## src/rtl/lcd_pkg.sv

```systemverilog
// Shared constants, state encodings and text helpers for the HD44780 character-LCD driver.
package lcd_pkg;

  localparam logic [7:0] FUNC_SET = 8'h38;
  localparam logic [7:0] DISP_ON  = 8'h0C;
  localparam logic [7:0] CLEAR    = 8'h01;
  localparam logic [7:0] ENTRY    = 8'h06;
  localparam logic [7:0] LINE1    = 8'h80;
  localparam logic [7:0] LINE2    = 8'hC0;

  localparam logic [7:0] SPACE = 8'h20;
  localparam logic [7:0] QMARK = 8'h3F;
  localparam logic [7:0] ZERO  = 8'h30;

  localparam logic [15:0] CHOICE_BOTH  = 16'h0000;
  localparam logic [15:0] CHOICE_ONE   = 16'h0001;
  localparam logic [15:0] CHOICE_BLANK = 16'hFFFF;

  typedef enum logic [2:0] {
    ST_POWERUP, ST_INIT, ST_IDLE, ST_L1_ADDR, ST_L1_CHARS, ST_L2_ADDR, ST_L2_CHARS
  } lcd_state_e;

  typedef enum logic [1:0] {BW_IDLE, BW_SETUP, BW_PULSE, BW_WAIT} bw_phase_e;

  typedef struct packed {
    logic [15:0] choice;
    logic [15:0] val1;
    logic [15:0] val2;
  } snap_t;

  function automatic logic [7:0] init_cmd(input logic [3:0] idx);
    case (idx)
      4'd0, 4'd1: init_cmd = FUNC_SET;
      4'd2:       init_cmd = DISP_ON;
      4'd3:       init_cmd = CLEAR;
      default:    init_cmd = ENTRY;
    endcase
  endfunction

  function automatic logic [7:0] digit_char(input logic [3:0] d);
    digit_char = (d <= 4'd9) ? ZERO + {4'h0, d} : QMARK;
  endfunction

  // "VALn: dddd" followed by spaces.
  function automatic logic [7:0] val_char(input logic line2, input logic [3:0] col,
                                          input logic [15:0] digits);
    case (col)
      4'd0:    val_char = 8'h56;
      4'd1:    val_char = 8'h41;
      4'd2:    val_char = 8'h4C;
      4'd3:    val_char = line2 ? 8'h32 : 8'h31;
      4'd4:    val_char = 8'h3A;
      4'd6:    val_char = digit_char(digits[15:12]);
      4'd7:    val_char = digit_char(digits[11:8]);
      4'd8:    val_char = digit_char(digits[7:4]);
      4'd9:    val_char = digit_char(digits[3:0]);
      default: val_char = SPACE;
    endcase
  endfunction

  // "MODE ????" followed by spaces.
  function automatic logic [7:0] mode_char(input logic [3:0] col);
    case (col)
      4'd0:                   mode_char = 8'h4D;
      4'd1:                   mode_char = 8'h4F;
      4'd2:                   mode_char = 8'h44;
      4'd3:                   mode_char = 8'h45;
      4'd5, 4'd6, 4'd7, 4'd8: mode_char = QMARK;
      default:                mode_char = SPACE;
    endcase
  endfunction

  function automatic logic [7:0] line_char(input snap_t s, input logic line2,
                                           input logic [3:0] col);
    if (s.choice == CHOICE_BLANK)     line_char = SPACE;
    else if (s.choice == CHOICE_BOTH) line_char = val_char(line2, col, line2 ? s.val2 : s.val1);
    else if (s.choice == CHOICE_ONE)  line_char = line2 ? SPACE : val_char(1'b0, col, s.val1);
    else                              line_char = line2 ? SPACE : mode_char(col);
  endfunction

endpackage

```

## src/rtl/lcd_byte_writer.sv

```systemverilog
// Drives one HD44780 write cycle: setup with en low, enable pulse, then the settle wait.
module lcd_byte_writer
  import lcd_pkg::*;
#(
  parameter int unsigned SETUP_CYC  = 2,
  parameter int unsigned EN_PULSE   = 25,
  parameter int unsigned CMD_WAIT   = 2000,
  parameter int unsigned CLEAR_WAIT = 82000
) (
  input  logic       clk,
  input  logic       reset,
  input  logic       start,
  input  logic [7:0] wr_byte,
  input  logic       wr_rs,
  input  logic       long_wait,
  output logic       lcd_en,
  output logic [7:0] lcd_data,
  output logic       lcd_rs,
  output logic       done,
  output logic [1:0] phase_dbg
);

  // Handshake: start is only honoured while idle or in the done cycle; done is a one-cycle
  // pulse on the last wait cycle, so a start in that same cycle chains bytes with no bubble.
  bw_phase_e   phase_q, phase_d;
  logic [31:0] cnt_q;
  logic [7:0]  data_q;
  logic        rs_q, long_q;
  logic [31:0] wait_last;
  logic        accept;

  assign wait_last = long_q ? 32'(CLEAR_WAIT - 1) : 32'(CMD_WAIT - 1);
  assign accept    = start && ((phase_q == BW_IDLE) || done);

  always_ff @(posedge clk) begin
    if (reset) begin
      phase_q <= BW_IDLE;
      cnt_q   <= '0;
      data_q  <= '0;
      rs_q    <= 1'b0;
      long_q  <= 1'b0;
    end else begin
      phase_q <= phase_d;
      cnt_q   <= (phase_d != phase_q || phase_q == BW_IDLE) ? 32'd0 : cnt_q + 32'd1;
      if (accept) begin
        data_q <= wr_byte;
        rs_q   <= wr_rs;
        long_q <= long_wait;
      end
    end
  end

  always_comb begin
    phase_d = phase_q;
    case (phase_q)
      BW_IDLE:  if (start) phase_d = BW_SETUP;
      BW_SETUP: if (cnt_q == 32'(SETUP_CYC - 1)) phase_d = BW_PULSE;
      BW_PULSE: if (cnt_q == 32'(EN_PULSE - 1)) phase_d = BW_WAIT;
      BW_WAIT:  if (done) phase_d = start ? BW_SETUP : BW_IDLE;
      default:  phase_d = BW_IDLE;
    endcase
  end

  always_comb begin
    done      = (phase_q == BW_WAIT) && (cnt_q == wait_last);
    lcd_en    = (phase_q == BW_PULSE);
    lcd_data  = data_q;
    lcd_rs    = rs_q;
    phase_dbg = phase_q;
  end

endmodule

```

## src/rtl/lcd_hd44780_driver.sv

```systemverilog
// 16x2 HD44780 engine: power-up init, then redraws both lines whenever the inputs change.
module lcd_hd44780_driver
  import lcd_pkg::*;
#(
  parameter int unsigned POWERUP_WAIT = 750000,
  parameter int unsigned SETUP_CYC    = 2,
  parameter int unsigned EN_PULSE     = 25,
  parameter int unsigned CMD_WAIT     = 2000,
  parameter int unsigned CLEAR_WAIT   = 82000
) (
  input  logic        clock_50,
  input  logic        reset,
  input  logic [15:0] choice,
  input  logic [3:0]  thousands_1, hundreds_1, tens_1, ones_1,
  input  logic [3:0]  thousands_2, hundreds_2, tens_2, ones_2,
  output logic        lcd_on,
  output logic        lcd_blon,
  output logic        lcd_rw,
  output logic        lcd_en,
  output logic        lcd_rs,
  output logic [7:0]  lcd_data,
  output logic        busy,
  output logic        frame_done,
  output logic [2:0]  state_dbg,
  output logic [1:0]  phase_dbg
);

  lcd_state_e  state_q, state_d;
  logic [3:0]  idx_q, idx_d;
  logic [31:0] pw_cnt_q;
  snap_t       snap_q, snap_in;
  logic        snap_valid_q, changed, latch;
  logic        fd_q, fd_d;
  logic        start, wr_rs, long_wait, wr_done;
  logic [7:0]  wr_byte;

  assign snap_in = '{choice: choice,
                     val1: {thousands_1, hundreds_1, tens_1, ones_1},
                     val2: {thousands_2, hundreds_2, tens_2, ones_2}};
  assign changed = !snap_valid_q || (snap_in != snap_q);

  always_ff @(posedge clock_50) begin
    if (reset) begin
      state_q      <= ST_POWERUP;
      idx_q        <= '0;
      pw_cnt_q     <= '0;
      snap_q       <= '0;
      snap_valid_q <= 1'b0;
      fd_q         <= 1'b0;
    end else begin
      state_q  <= state_d;
      idx_q    <= idx_d;
      fd_q     <= fd_d;
      pw_cnt_q <= (state_q == ST_POWERUP) ? pw_cnt_q + 32'd1 : 32'd0;
      if (latch) begin
        snap_q       <= snap_in;
        snap_valid_q <= 1'b1;
      end
    end
  end

  // The byte for the writer is chosen from the *next* position so that it is loaded on the
  // same edge the previous byte finishes, giving back-to-back bytes.
  always_comb begin
    state_d = state_q;
    idx_d   = idx_q;
    start   = 1'b0;
    latch   = 1'b0;
    fd_d    = 1'b0;
    case (state_q)
      ST_POWERUP: if (pw_cnt_q == 32'(POWERUP_WAIT - 1)) begin
        state_d = ST_INIT; idx_d = 4'd0; start = 1'b1;
      end
      ST_INIT: if (wr_done) begin
        if (idx_q == 4'd4) begin state_d = ST_IDLE; idx_d = 4'd0; end
        else begin idx_d = idx_q + 4'd1; start = 1'b1; end
      end
      ST_IDLE: if (changed) begin
        state_d = ST_L1_ADDR; latch = 1'b1; start = 1'b1;
      end
      ST_L1_ADDR: if (wr_done) begin state_d = ST_L1_CHARS; idx_d = 4'd0; start = 1'b1; end
      ST_L1_CHARS: if (wr_done) begin
        start = 1'b1;
        if (idx_q == 4'd15) begin state_d = ST_L2_ADDR; idx_d = 4'd0; end
        else idx_d = idx_q + 4'd1;
      end
      ST_L2_ADDR: if (wr_done) begin state_d = ST_L2_CHARS; idx_d = 4'd0; start = 1'b1; end
      ST_L2_CHARS: if (wr_done) begin
        if (idx_q == 4'd15) begin state_d = ST_IDLE; idx_d = 4'd0; fd_d = 1'b1; end
        else begin idx_d = idx_q + 4'd1; start = 1'b1; end
      end
      default: state_d = ST_POWERUP;
    endcase

    wr_byte   = 8'h00;
    wr_rs     = 1'b0;
    long_wait = (state_d == ST_INIT) && (idx_d == 4'd3);
    case (state_d)
      ST_INIT:     wr_byte = init_cmd(idx_d);
      ST_L1_ADDR:  wr_byte = LINE1;
      ST_L2_ADDR:  wr_byte = LINE2;
      ST_L1_CHARS: begin wr_byte = line_char(snap_q, 1'b0, idx_d); wr_rs = 1'b1; end
      ST_L2_CHARS: begin wr_byte = line_char(snap_q, 1'b1, idx_d); wr_rs = 1'b1; end
      default:     wr_byte = 8'h00;
    endcase
  end

  always_comb begin
    lcd_on     = 1'b1;
    lcd_blon   = 1'b1;
    lcd_rw     = 1'b0;
    busy       = (state_q != ST_IDLE);
    frame_done = fd_q;
    state_dbg  = state_q;
  end

  lcd_byte_writer #(
    .SETUP_CYC(SETUP_CYC), .EN_PULSE(EN_PULSE), .CMD_WAIT(CMD_WAIT), .CLEAR_WAIT(CLEAR_WAIT)
  ) u_writer (
    .clk(clock_50), .reset(reset), .start(start), .wr_byte(wr_byte), .wr_rs(wr_rs),
    .long_wait(long_wait), .lcd_en(lcd_en), .lcd_data(lcd_data), .lcd_rs(lcd_rs),
    .done(wr_done), .phase_dbg(phase_dbg)
  );

endmodule
```

## config.mk

```make
export PLATFORM = ihp-sg13g2
export DESIGN_NAME = lcd_hd44780_driver
export DESIGN_NICKNAME = d
export VERILOG_FILES = /design/src/rtl/lcd_pkg.sv /design/src/rtl/lcd_byte_writer.sv /design/src/rtl/lcd_hd44780_driver.sv
export SDC_FILE = /design/constraint.sdc
export NUM_CORES = 1
export LEC_CHECK = 0
export BUFFER_PORTS_ARGS = -buffer_cell sg13g2_buf_2
export CORE_MARGIN = 35
export CORE_UTILIZATION = 56
export CTS_CLUSTER_DIAMETER = 200
export CTS_CLUSTER_SIZE = 4
export DETAILED_ROUTE_END_ITERATION = 16
export PLACE_DENSITY = 0.88
export SYNTH_ARGS = -nofsm -noshare
export SYNTH_HDL_FRONTEND = slang
export SYNTH_HIERARCHICAL = 1
export SYNTH_SLANG_ARGS = --single-unit
```

## constraint.sdc

```tcl
create_clock -name clock_50 -period 7 [get_ports clock_50]
set_clock_uncertainty 0.2 [all_clocks]
set_input_delay 0.7 -clock clock_50 [delete_from_list [all_inputs] [get_ports clock_50]]
set_output_delay 0.7 -clock clock_50 [all_outputs]
set_load 0.01 [all_outputs]
```

# Yosys cells after proc, flatten, opt, wreduce, memory -nomap -nowiden
# Memories as Yosys holds them, arrays and structs flattened.
# Index checks and enable logic that the tools add are counted.
# word_totals
reg_bits,133
latchBits,0
ramBits,0
rom_bits,112
input_bits,50
output_inout_bits,20
n_memories,1
# op_classes
addsub,11
multipliers,0
div_mod_pow,0
n_lt_le_gt_ge,8
n_eq_ne,33
shifts,0
muxes,53
n_bitwise,3
reduce_logical,19
# memory_table
memory,words,width,read_ports,rd_ports_with_merged_regs,write_ports,line,rtl
(name not given),16,7,1,0,0,lcd_pkg.sv:63,case (col)
# ops
operator,count
two-way mux 8 bit,9
case mux 8 bit (9 select lines),1
adder 32 x 1 -> 32 bit (second input constant),2
case mux 7 bit (9 select lines),1
adder 6 x 4 -> 7 bit (first input constant),8
inequality test 48 bit,1
case mux 8 bit (5 select lines),1
equality test 32 x 1 -> 1 bit (second input constant),1
equality test 32 x 20 -> 1 bit (second input constant),1
equality test 32 bit,1
equality test 32 x 5 -> 1 bit (second input constant),1
less-or-equal comparator 4 bit (second input constant),8
two-way mux 3 bit,10
two-way mux 7 bit,4
two-way mux 4 bit,6
case mux 3 bit (7 select lines),1
equality test 3 bit (second input constant),6
case mux 6 bit (3 select lines),1
two-way mux 17 bit,1
equality test 16 x 1 -> 1 bit (second input constant),1
equality test 16 bit (second input constant),1
equality test 4 x 3 -> 1 bit (second input constant),4
zero test 16 bit,1
case mux 4 bit (4 select lines),1
23 further kinds,55

# Longest topological paths before layout
# Gate-level depths: netlist of run 1.
# depth
depth_word,11
mapped_depth,21
ltp_nobuf,17

# By module
# The synthesis of run 1 kept the hierarchy.
# modules_own_cells
module,instances,cells_each,area_each_um2,seq_area_each_um2
lcd_hd44780_driver,1,676,10650.3,4360.0
lcd_byte_writer,1,281,5092.5,2155.5

# Worst setup path before layout of run 1
# OpenSTA, ideal clock, no wires.
# synth_timing
kind,register to register
start,register u_writer.cnt_q[0]
end,"register u_writer.data_q[5], in the netlist u_writer/lcd_data[5]"
setup_time_ns,0.127
t_arrival_ns,2.425
setup_slack_ns,4.248
path_stages_with_launch,21
path_buffers,4
synth_period_minus_slack_ns,2.752
path_cell_list,dfrbpq_1 -> and3_1 -> buf_8 -> nand4_1 -> or4_1 -> inv_1 -> buf_1 -> o21ai_1 -> a21oi_1 -> a22oi_1 -> a221oi_1 -> buf_2 -> buf_2 -> nand2_1 -> nor3_1 -> nor2b_1 -> a21o_1 -> a22oi_1 -> nor2_1 -> a221oi_1 -> a21oi_1
# synth_between
elab_chain_cells,10
elab_cells_between_ends,43
classes_between,eq/ne: 14; mux: 23; reduce/logical: 5; memory: 1
# synth_rtl
item,line,rtl
start: declaration,lcd_byte_writer.sv:26,logic [31:0] cnt_q;
start signal: assignment,lcd_byte_writer.sv:44,cnt_q <= (phase_d != phase_q || phase_q == BW_IDLE) ? 32'd0 : cnt_q + 32'd1;
equality test 32 bit *,lcd_byte_writer.sv:65,done = (phase_q == BW_WAIT) && (cnt_q == wait_last);
logical AND 1 bit *,lcd_byte_writer.sv:65,
via wr_done,lcd_hd44780_driver.sv:34,"logic start, wr_rs, long_wait, wr_done;"
"two-way mux 4 bit, on equally long branches",--,
case mux 4 bit (4 select lines),lcd_hd44780_driver.sv:70,case (state_q)
"equality test 4 bit, or another cell as far along",lcd_pkg.sv:47,case (col)
case mux 8 bit (9 select lines),lcd_pkg.sv:47,
two-way mux 8 bit,lcd_pkg.sv:77,"else if (s.choice == CHOICE_ONE) line_char = line2 ? SPACE : val_char(1'b0, col, s.val1);"
two-way mux 8 bit,lcd_pkg.sv:76,"else if (s.choice == CHOICE_BOTH) line_char = val_char(line2, col, line2 ? s.val2 : s.val1);"
two-way mux 8 bit,lcd_pkg.sv:75,if (s.choice == CHOICE_BLANK) line_char = SPACE;
case mux 8 bit (5 select lines) *,lcd_hd44780_driver.sv:98,case (state_d)
via wr_byte[5],lcd_hd44780_driver.sv:35,logic [7:0] wr_byte;
end signal: assignment,lcd_byte_writer.sv:46,data_q <= wr_byte;
end: declaration,lcd_byte_writer.sv:27,logic [7:0] data_q;
# Mark *: on every way through the listed nets, which the timed path passes. The rest lies on a longest branch.
# A chain may end at the register's enable or synchronous reset.

# Worst setup path in the final report of run 1
# layout_timing
start,register u_writer.cnt_q[24]
end,"register u_writer.data_q[1], in the netlist u_writer/lcd_data[1]"
# Same word-level chain as after synthesis.

==> run_results.csv, run 1 <==
group,metric,value,unit
critical_path,crit_path_max_incr_delay,0.31,ns
placement,pre_cts_slack,3.46,ns
detailed_routing,wirelength,33.2,mm
detailed_routing,initialDrtViolationCount,527,
sta,fin_ws,3.30,ns
clocking,clk_path_buf_depth,3,
outcome,violations,"max-fanout violations",
hold_path,hold_start,"snap_valid_q$_SDFFE_PP0P_",
hold_path,hold_path_depth,2,
global_routing,grt_pass1_vias,7628,
sta,worst_pin_slew,0.447,ns
hold_path,worstHoldEndpoint,"snap_valid_q$_SDFFE_PP0P_",
critical_path,crit_type,"register to register",
global_routing,antenna_found_initial,0,
sta,finalMaxSlewViolations,0,
critical_path,r2r_cells,20,
sta,timing.final.crit_share,0.528,
placement,place.gp.congestion,0.519,
placement,place_inst,1147,
yosys,synthFlopType,"dfrbpq_1",
critical_path,timing.rr.start,"u_writer/cnt_q[24]$_SDFF_PP0_",
clocking,path_clk_slew,0.02,ns
clocking,cts_resized,0,
critical_path,worst_setup_path_end_kind,"register",
clocking,postCtsSetupBuffers,0,
critical_path,start_kind,"register",
sta,max_freq,271,MHz
yosys,ys_seq_area_frac,0.414,
flow_run,drv_cap,0,
sta,rsz0062_at_grt,"no",
critical_path,crit_family,"simple AND/OR/NAND/NOR gates",
critical_path,reg2reg_setup_slack,3.30,ns
die,die_h,238,µm
critical_path,arrival,3.74,ns
sta,min_period,3.70,ns
die,core.rowCount,43,
global_routing,grt_pass1_wl,51.7,mm
sta,hold_viol_final,0,
global_routing,grt_start_max_net_pins,17,
die,taps,0,
finish,synthToLayoutAreaGrowth,17.4,%
clocking,h-tree-depth,5,
detailed_routing,vias,7757,
power_and_ir_drop,power.density,112,nW/µm²
clocking,cts.sinks,133,
sta,whs,0.0959,ns
placement,io_buffer_count,66,
placement,hpwl,24.5,mm
yosys,syn_area_per_cell,16.5,µm²
power_and_ir_drop,leakagePower,669,nW
global_routing,grt-ovfl-total,0,
outcome,outcome,"finished with violations",
finish,fin_cells,1201,
critical_path,worst-endpoint-required,7.05,ns
yosys,netlist_instances,957,
die,start_util,0.578,
die,ios,70,
yosys,yosys_register_bits,133,
detailed_routing,first_pass_iters,5,
finish,fin_nets,1248,
die,die_w,238,µm
yosys,ys_warn_count,4,
clocking,cts-root-buf,"buf_8",
yosys,syn_area,15700,µm²
finish,antenna_cells,0,
global_routing,grt.total_usage,0.0764,
sta,relSlewSlack,0.822,
clocking,clkLatencyLatePin,0.37,ns
clocking,cts_tree,"built",
critical_path,critical_path.max_fanout,8,
critical_path,slowest_stage,"a221oi_1",
detailed_routing,ant_nets,0,
die,die_area,56500,µm²
detailed_routing,vias_per_cell,6.46,
yosys,yosys.cell_types.count,36,
critical_path,path_cells,"nor4_2 -> nand3_1 -> or4_1 -> inv_1 -> nand4_1 -> a21oi_1 -> a22oi_1 -> a221oi_1 -> buf_1 -> buf_1 -> buf_1 -> nor2b_1 -> and2_1 -> a221oi_1 -> or3_1 -> nand3_1 -> a22oi_1 -> nor2_1 -> a221oi_1 -> a21oi_1",
hold_path,min_path_type,"register to register",
die,core,27200,µm²
finish,drive_gt1_frac,0.127,
sta,finalSetupViolCount,0,
detailed_routing,routedWlPerCell,27.6,µm
clocking,ctsHoldBuffers,0,
power_and_ir_drop,irDropWorstVdd,1.77,mV
critical_path,r2r-end,"u_writer/lcd_data[1]$_SDFFE_PP0P_",
clocking,cts-buffers-inserted,49,
critical_path,worst-path-buf-inv,4,
sta,finalSetupTns,0,ns
sta,drv_fanout,1,
detailed_routing,route.detailed.drc,0,
## cells in the final DEF (no fill, tap or decap), types with 7 or more instances in the layout
cell	n
tiehi	135
dfrbpq_1	133
xor2_1	80
nor2_1	76
buf_1	68
buf_2	66
nor2b_1	62
mux2_1	53
nand4_1	43
a21oi_1	43
nand2_1	41
nand3_1	36
o21ai_1	33
buf_8	33
nor3_2	31
xnor2_1	29
and2_1	29
nor4_1	28
inv_1	23
a221oi_1	19
nor3_1	19
a22oi_1	18
nand2b_1	17
a21o_1	17
buf_16	16
and4_1	12
and3_1	12
or3_1	7
nand3b_1	7
## sequential cells by signal, summed over array words and instances (netlist names), 2 cells and up
| name | flops |
|---|---|
| pw_cnt_q | 32 |
| snap_q | 48 |
| u_writer/phase_dbg | 2 |
| idx_q | 4 |
| u_writer/cnt_q | 32 |
| u_writer/lcd_data | 8 |
| state_dbg | 3 |
## metal layers
| layer | GRT usage | routed length, µm | vias to the layer above |
|---|---|---|---|
| Metal5 | 0 | 49 | - |
| Metal4 | 0.00547 | 2450 | 7 |
| Metal1 | - | - | 3824 |
| Metal3 | 0.106 | 12800 | 396 |
| Metal2 | 0.205 | 17900 | 3530 |
## worst register-to-register path, stage by stage, from the launching register on
cell and delay (ns):
dfrbpq_1 0.22, nor4_2 0.17, nand3_1 0.30, or4_1 0.28, inv_1 0.16, nand4_1 0.27, a21oi_1 0.13, a22oi_1 0.09
a221oi_1 0.31, buf_1 0.23, buf_1 0.17, buf_1 0.15, nor2b_1 0.08, and2_1 0.12, a221oi_1 0.15, or3_1 0.11
nand3_1 0.12, a22oi_1 0.10, nor2_1 0.05, a221oi_1 0.09, a21oi_1 0.08
## logic make-up (layout without fill, tap and decap cells)
kind of cell,after synthesis,after routing,share of synthesized area
AND/OR/NAND/NOR,434,434,0.275
flip-flops,133,133,0.414
AO/OA/AOI/OAI,130,130,0.0874
XOR/XNOR,109,109,0.100
buffers and inverters,95,206,0.0605
multiplexers,53,53,0.0611
other,3,136,0.00138
## power by group
part | internal, mW | switching (mW)
clock | 0.679 | 0.285
sequential | 1.03 | 0.00183
combinational | 0.0222 | 0.0427
## area by class of cell
type,count,area (µm²)
flip-flops and latches,133,6520
clock buffers,49,1500
fillers,1217,8750
clock inverters,5,27.2
tie cells,136,987
repair buffers,134,1090
inverters,18,98.0
multi-input cells,726,8250
## synth_stat cells, types with 31 or more instances
cell      number  share of area
nor2_1        76          0.035
nand3_1       36          0.021
xor2_1        80          0.074
a21oi_1       43          0.025
nor2b_1       62          0.036
dfrbpq_1     133           0.41
nand4_1       43          0.030
nand2_1       41          0.019
nor3_2        31          0.032
o21ai_1       33          0.019
buf_1         52          0.024
mux2_1        53          0.061
## stage by stage
step	power [mW]	utilization	cell area [µm²]
after floorplan	1.08	-	16700
after global placement	1.10	0.622	16900
after detailed placement	1.10	0.622	16900
after CTS	2.06	0.679	18500
after global routing	2.11	0.679	18500
final	2.06	0.679	18500
## how the worst max path moves through the flow
stage | startpoint | endpoint | slack [ns] | cells past startpoint
2_1_floorplan | u_writer/cnt_q[0]$_SDFF_PP0_ | u_writer/lcd_data[5]$_SDFFE_PP0P_ | 4.25 | 20
3_3_place_gp | u_writer/cnt_q[0]$_SDFF_PP0_ | u_writer/lcd_data[3]$_SDFFE_PP0P_ | 3.70 | 20
3_5_place_dp | u_writer/cnt_q[0]$_SDFF_PP0_ | u_writer/lcd_data[1]$_SDFFE_PP0P_ | 3.46 | 20
4_1_cts | u_writer/cnt_q[24]$_SDFF_PP0_ | u_writer/lcd_data[1]$_SDFFE_PP0P_ | 3.41 | 20
5_1_grt | u_writer/cnt_q[24]$_SDFF_PP0_ | u_writer/lcd_data[1]$_SDFFE_PP0P_ | 3.08 | 20
6_report | u_writer/cnt_q[24]$_SDFF_PP0_ | u_writer/lcd_data[1]$_SDFFE_PP0P_ | 3.30 | 20
Power figures use the tool's default switching activity.
==> run 2: changes to the inputs <==
- CORE_UTILIZATION: 56 -> 55
- PLACE_DENSITY: 0.88 -> 0.89
- clock period: 7 -> 3.2 ns (I/O delays scaled with it)
==> run 2 against run 1 <==
Effect of this change: the flow still finishes with violations (max-fanout violations); critical path depth rose by 1; combinational power is 130% higher; flip-flop and latch count unchanged; power rose by 120%; clock power grew 120%; maximum frequency is 20% higher; first-iteration DRC count down 4.7%.
==> run_results.csv, run 2 (same netlist as run 1, synthesis figures left out) <==
group,metric,value,unit
detailed_routing,routedWlPerCell,27.7,µm
die,die_h,239,µm
global_routing,antenna_found_initial,0,
placement,hpwl,24.5,mm
die,ios,70,
finish,drive_gt1_frac,0.138,
clocking,clkLatencyLatePin,0.37,ns
critical_path,worst-path-buf-inv,5,
finish,synthToLayoutAreaGrowth,19.5,%
clocking,h-tree-depth,5,
critical_path,path_cells,"nor4_2 -> a22oi_1 -> or4_1 -> inv_2 -> nand4_1 -> buf_2 -> a21oi_1 -> a22oi_1 -> a221oi_1 -> buf_2 -> buf_1 -> buf_2 -> nand2_1 -> nor2_1 -> nor3_2 -> a21oi_1 -> or3_1 -> a22oi_1 -> nor2_1 -> a221oi_1 -> a21oi_1",
hold_path,min_path_type,"primary input to register",
detailed_routing,first_pass_iters,5,
placement,place.gp.congestion,0.529,
finish,final_common_cell,"tiehi",
global_routing,grt_pass1_wl,52.2,mm
power_and_ir_drop,power.density,241,nW/µm²
clocking,cts-root-buf,"buf_8",
global_routing,grt.total_usage,0.0767,
die,core,28100,µm²
flow_run,drv_cap,0,
detailed_routing,wirelength,34.1,mm
detailed_routing,route.detailed.drc,0,
power_and_ir_drop,leakagePower,718,nW
finish,antenna_cells,0,
critical_path,critical_path.max_fanout,6,
power_and_ir_drop,irDropWorstVdd,11.4,mV
critical_path,slowest_stage,"or4_1",
finish,top_register,"snap_q",
clocking,cts_tree,"built",
finish,final_cell_mix,"135 x tiehi, 132 x dfrbpq_1, 81 x buf_1, 80 x xor2_1, 76 x nor2_1",
sta,relSlewSlack,0.866,
sta,hold_viol_final,0,
clocking,cts.sinks,133,
placement,io_buffer_count,66,
finish,fin_nets,1275,
finish,fillCellCount,1237,
die,core.rowCount,44,
die,die_w,239,µm
die,die_area,57200,µm²
critical_path,arrival,3.12,ns
critical_path,worst-endpoint-required,3.24,ns
detailed_routing,vias_per_cell,6.48,
critical_path,crit_family,"simple AND/OR/NAND/NOR gates",
sta,max_freq,325,MHz
sta,finalSetupViolCount,0,
global_routing,grt_start_max_net_pins,17,
clocking,path_clk_slew,0.03,ns
die,start_util,0.560,
detailed_routing,initialDrtViolationCount,502,
critical_path,worst_setup_path_end_kind,"register",
sta,worst_pin_slew,0.335,ns
placement,placed_area,17000,µm²
global_routing,grt-ovfl-total,0,
sta,finalMaxSlewViolations,0,
sta,min_period,3.07,ns
finish,largest_register_ff_count,48,
critical_path,crit_path_max_incr_delay,0.26,ns
detailed_routing,ant_nets,0,
power_and_ir_drop,power,4.53,mW
die,taps,0,
clocking,clk_path_buf_depth,3,
clocking,cts-buffers-inserted,49,
outcome,outcome,"finished with violations",
finish,largestRegisters,"snap_q: 48 flops, pw_cnt_q: 32 flops, u_writer/cnt_q: 32 flops",
critical_path,start_kind,"register",
sta,drv_fanout,1,
outcome,violations,"max-fanout violations",
critical_path,crit_type,"register to register",
sta,timing.final.crit_share,0.961,
finish,fin_area,18800,µm²
global_routing,grt_pass1_vias,7625,
detailed_routing,vias,7960,
run 2: cell types whose count changed in the layout (fill, tap and decap cells not counted):
cell and change:
buf_1 +13, buf_2 +7, dlygate4sd3_1 +6, nor4_1 -4, nor4_2 +4, buf_4 +1, dfrbpq_1 -1, dfrbpq_2 +1
inv_1 -1, inv_2 +1, nand2_1 -1, nand2_2 +1, nor3_1 -1, nor3_2 +1
run 2: per-stage QoR:
| stage | worst slack [ns] | cells | util | setup TNS (ns) | hold WS, ns |
|---|---|---|---|---|---|
| final | 0.126 | 1228 | 0.669 | 0 | 0.0289 |
| after global routing | -0.00200 | 1228 | 0.669 | -0.00200 | 0.00248 |
| after CTS | 0.00504 | 1217 | 0.664 | 0 | 0.00171 |
| after detailed placement | 0.0611 | 1158 | 0.606 | 0 | 0.0831 |
| after global placement | 0.213 | 1158 | 0.606 | 0 | 0.0821 |
| after floorplan | 0.448 | 1090 | - | 0 | 0.0701 |
run 2: cell type report:
cell class | count | area (µm²) | share of cell area
Sequential cell | 133 | 6520 | 0.347
Inverter | 18 | 99.8 | 0.00531
Timing Repair Buffer | 161 | 1360 | 0.0725
Clock buffer | 49 | 1500 | 0.0800
Clock inverter | 5 | 27.2 | 0.00145
Tie cell | 136 | 987 | 0.0525
Multi-Input combinational cell | 726 | 8310 | 0.442
run 2: worst paths after layout:
kind,startpoint,endpoint,slack (ns),cells after the start
worst max-delay path,u_writer/cnt_q[8]$_SDFF_PP0_,u_writer/lcd_data[2]$_SDFFE_PP0P_,0.13,21
worst max register to register,u_writer/cnt_q[8]$_SDFF_PP0_,u_writer/lcd_data[2]$_SDFFE_PP0P_,0.13,21
worst min-delay path,ones_1[2],snap_q[18]$_SDFFE_PP0P_,0.03,3
worst min register to register,snap_valid_q$_SDFFE_PP0P_,snap_valid_q$_SDFFE_PP0P_,0.11,2
run 2: power by group:
group | switching, mW | internal [mW]
logic | 0.0952 | 0.0533
registers | 0.00392 | 2.26
clock network | 0.634 | 1.48
total | 0.733 | 3.80
run 2: timing repair:
item	in CTS	in global routing
endpoints found under the hold margin	7	1
pin swaps	1	8
resized for setup	1	12
setup buffers	0	10
endpoints found under the setup margin	3	8
hold buffers	5	1
run 2: worst register-to-register path, stage delays in order (launching register included):
cell and delay [ns]:
dfrbpq_1 0.22, nor4_2 0.19, a22oi_1 0.16, or4_1 0.26, inv_2 0.08, nand4_1 0.12
buf_2 0.12, a21oi_1 0.08, a22oi_1 0.10, a221oi_1 0.21, buf_2 0.16, buf_1 0.10
buf_2 0.12, nand2_1 0.16, nor2_1 0.13, nor3_2 0.06, a21oi_1 0.08, or3_1 0.11
a22oi_1 0.06, nor2_1 0.08, a221oi_1 0.05, a21oi_1 0.08
run 2: routing by layer:
| metal | vias up | routed length [µm] | global-route usage |
|---|---|---|---|
| Metal5 | - | 4 | 0 |
| Metal4 | 4 | 2900 | 0.00610 |
| Metal2 | 3609 | 18000 | 0.207 |
| Metal3 | 469 | 13200 | 0.105 |
| Metal1 | 3878 | - | - |
==> run 3: changes to the inputs <==
- CORE_UTILIZATION: 55 -> 56
- PLACE_DENSITY: 0.89 -> 0.88
- clock period: 3.2 -> 3.95 ns (I/O delays scaled with it)
==> run 3 against run 2 <==
Effect of this change: the run still ends with max-fanout violations unresolved; final cell count fell by 2.2%; worst setup slack improved by 0.32 ns; hold slack improved by 0.064 ns; utilization rose by 0.98 points; first-iteration DRC count rose by 5.4%; critical path depth fell by 2; global-route usage fell by 0.056 points; routed wire length fell by 2.6%; cell area fell by 1.7%; largest cell class unchanged.
==> run_results.csv, run 3 (same netlist as run 1, synthesis figures left out) <==
group,metric,value,unit
outcome,outcome,"finished with violations",
outcome,violations,"max-fanout violations",
sta,whs,0.0927,ns
sta,hold_viol_final,0,
finish,seq_area,6520,µm²
die,die_h,238,µm
global_routing,antenna_found_initial,0,
sta,drv_fanout,1,
global_routing,grt.metal2_usage,0.206,
critical_path,arrival,3.55,ns
critical_path,worst_setup_path_end_kind,"register",
placement,place_inst,1146,
clocking,clkLatencyLatePin,0.37,ns
critical_path,crit_type,"register to register",
clocking,path_clk_slew,0.02,ns
global_routing,globalRoutemetal4Util,0.00307,
finish,synthToLayoutAreaGrowth,17.4,%
clocking,h-tree-depth,5,
die,die_area,56500,µm²
detailed_routing,vias_per_cell,6.52,
finish,fin_cells,1201,
detailed_routing,initialDrtViolationCount,529,
detailed_routing,ant_nets,0,
critical_path,worst-endpoint-required,3.99,ns
clocking,cts_tree,"built",
finish,fillCellCount,1199,
die,core,27200,µm²
detailed_routing,wirelength,33.2,mm
finish,final_cell_mix,"135 x tiehi, 133 x dfrbpq_1, 80 x xor2_1, 76 x nor2_1, 67 x buf_2",
clocking,cts_resized,0,
detailed_routing,routedWlPerCell,27.6,µm
detailed_routing,first_pass_iters,4,
sta,min_period,3.51,ns
die,die_w,238,µm
finish,final_common_cell,"tiehi",
sta,max_freq,285,MHz
hold_path,min_path_type,"register to register",
power_and_ir_drop,leakagePower,678,nW
finish,largestRegisters,"snap_q: 48 flops, pw_cnt_q: 32 flops, u_writer/cnt_q: 32 flops",
finish,top_register,"snap_q",
global_routing,grt_pass1_wl,51.6,mm
die,ios,70,
sta,fin_ws,0.443,ns
detailed_routing,route.detailed.drc,0,
global_routing,grt_pass1_vias,7502,
clocking,cts.sinks,133,
clocking,clk_path_buf_depth,3,
power_and_ir_drop,irDropWorstVdd,6.11,mV
sta,timing.final.crit_share,0.888,
die,taps,0,
finish,antenna_cells,0,
placement,pre_cts_slack,0.573,ns
global_routing,grt_start_max_net_pins,17,
finish,final_core_utilization,0.679,
sta,finalSetupViolCount,0,
global_routing,grt.metal3_usage,0.106,
power_and_ir_drop,power.density,198,nW/µm²
global_routing,grt.total_usage,0.0761,
clocking,cts-buffers-inserted,49,
detailed_routing,vias,7828,
sta,rsz0062_at_grt,"no",
sta,worst_pin_slew,0.451,ns
finish,largest_register_ff_count,48,
global_routing,grt-busiest-layer,"Metal2",
placement,placed_area,16900,µm²
sta,relSlewSlack,0.820,
flow_run,drv_cap,0,
sta,finalSetupTns,0,ns
clocking,cts-root-buf,"buf_8",
critical_path,critical_path.max_fanout,7,
placement,place.gp.congestion,0.528,
placement,io_buffer_count,66,
finish,fin_nets,1248,
placement,hpwl,24.2,mm
die,start_util,0.578,
die,core.rowCount,43,
finish,multi_input_area,8250,µm²
finish,fin_area,18500,µm²
finish,drive_gt1_frac,0.128,
critical_path,start_kind,"register",
sta,finalMaxSlewViolations,0,
global_routing,grt-ovfl-total,0,
power_and_ir_drop,power,3.66,mW
[run 3: cell count changes in the layout (fill, tap and decap cells not counted), sizes merged]
| cell | before | now |
|---|---|---|
| buf | 204 | 182 |
| dlygate4sd3 | 6 | 1 |
[run 3: worst paths after layout]
| path | from | to | slack, ns | cells after the start |
|---|---|---|---|---|
| setup / recovery | u_writer/cnt_q[7]$_SDFF_PP0_ | u_writer/lcd_data[0]$_SDFFE_PP0P_ | 0.44 | 19 |
| hold / removal | snap_valid_q$_SDFFE_PP0P_ | snap_valid_q$_SDFFE_PP0P_ | 0.09 | 2 |
| setup reg to reg | u_writer/cnt_q[7]$_SDFF_PP0_ | u_writer/lcd_data[0]$_SDFFE_PP0P_ | 0.44 | 19 |
| hold reg to reg | snap_valid_q$_SDFFE_PP0P_ | snap_valid_q$_SDFFE_PP0P_ | 0.09 | 2 |
[run 3: per-layer routing]
metal,vias up,wire [µm]
Metal1,3826,-
Metal2,3640,18100
Metal4,0,2070
Metal5,-,0
Metal3,362,13000
[run 3: cell type report]
class / count / share of cell area
Clock inverter: 5 / 0.00147
Sequential cell: 133 / 0.352
Tie cell: 136 / 0.0534
Inverter: 18 / 0.00530
Timing Repair Buffer: 134 / 0.0597
Multi-Input combinational cell: 726 / 0.446
Clock buffer: 49 / 0.0814
[run 3: critical path, cell delays in order, from the launching register on]
cell	delay, ns
dfrbpq_1	0.22
nor4_1	0.32
a22oi_1	0.23
or4_1	0.27
inv_1	0.13
buf_1	0.18
inv_1	0.09
o21ai_1	0.12
o21ai_1	0.07
a221oi_1	0.35
buf_1	0.20
buf_1	0.15
mux2_1	0.18
a21o_1	0.13
o21ai_1	0.08
nand3_1	0.14
a22oi_1	0.10
nor2_1	0.05
a221oi_1	0.10
a21oi_1	0.08
[run 3: report_power, final]
part           internal, mW  switching (mW)  total (mW)
Combinational        0.0402          0.0757       0.116
Sequential             1.83         0.00371        1.83
Clock                  1.20           0.503        1.71
[run 3: repair_timing]
item | CTS | global route
hold endpoints to repair | 1 | 0
hold buffers | 1 | 0
setup buffers | 0 | 0
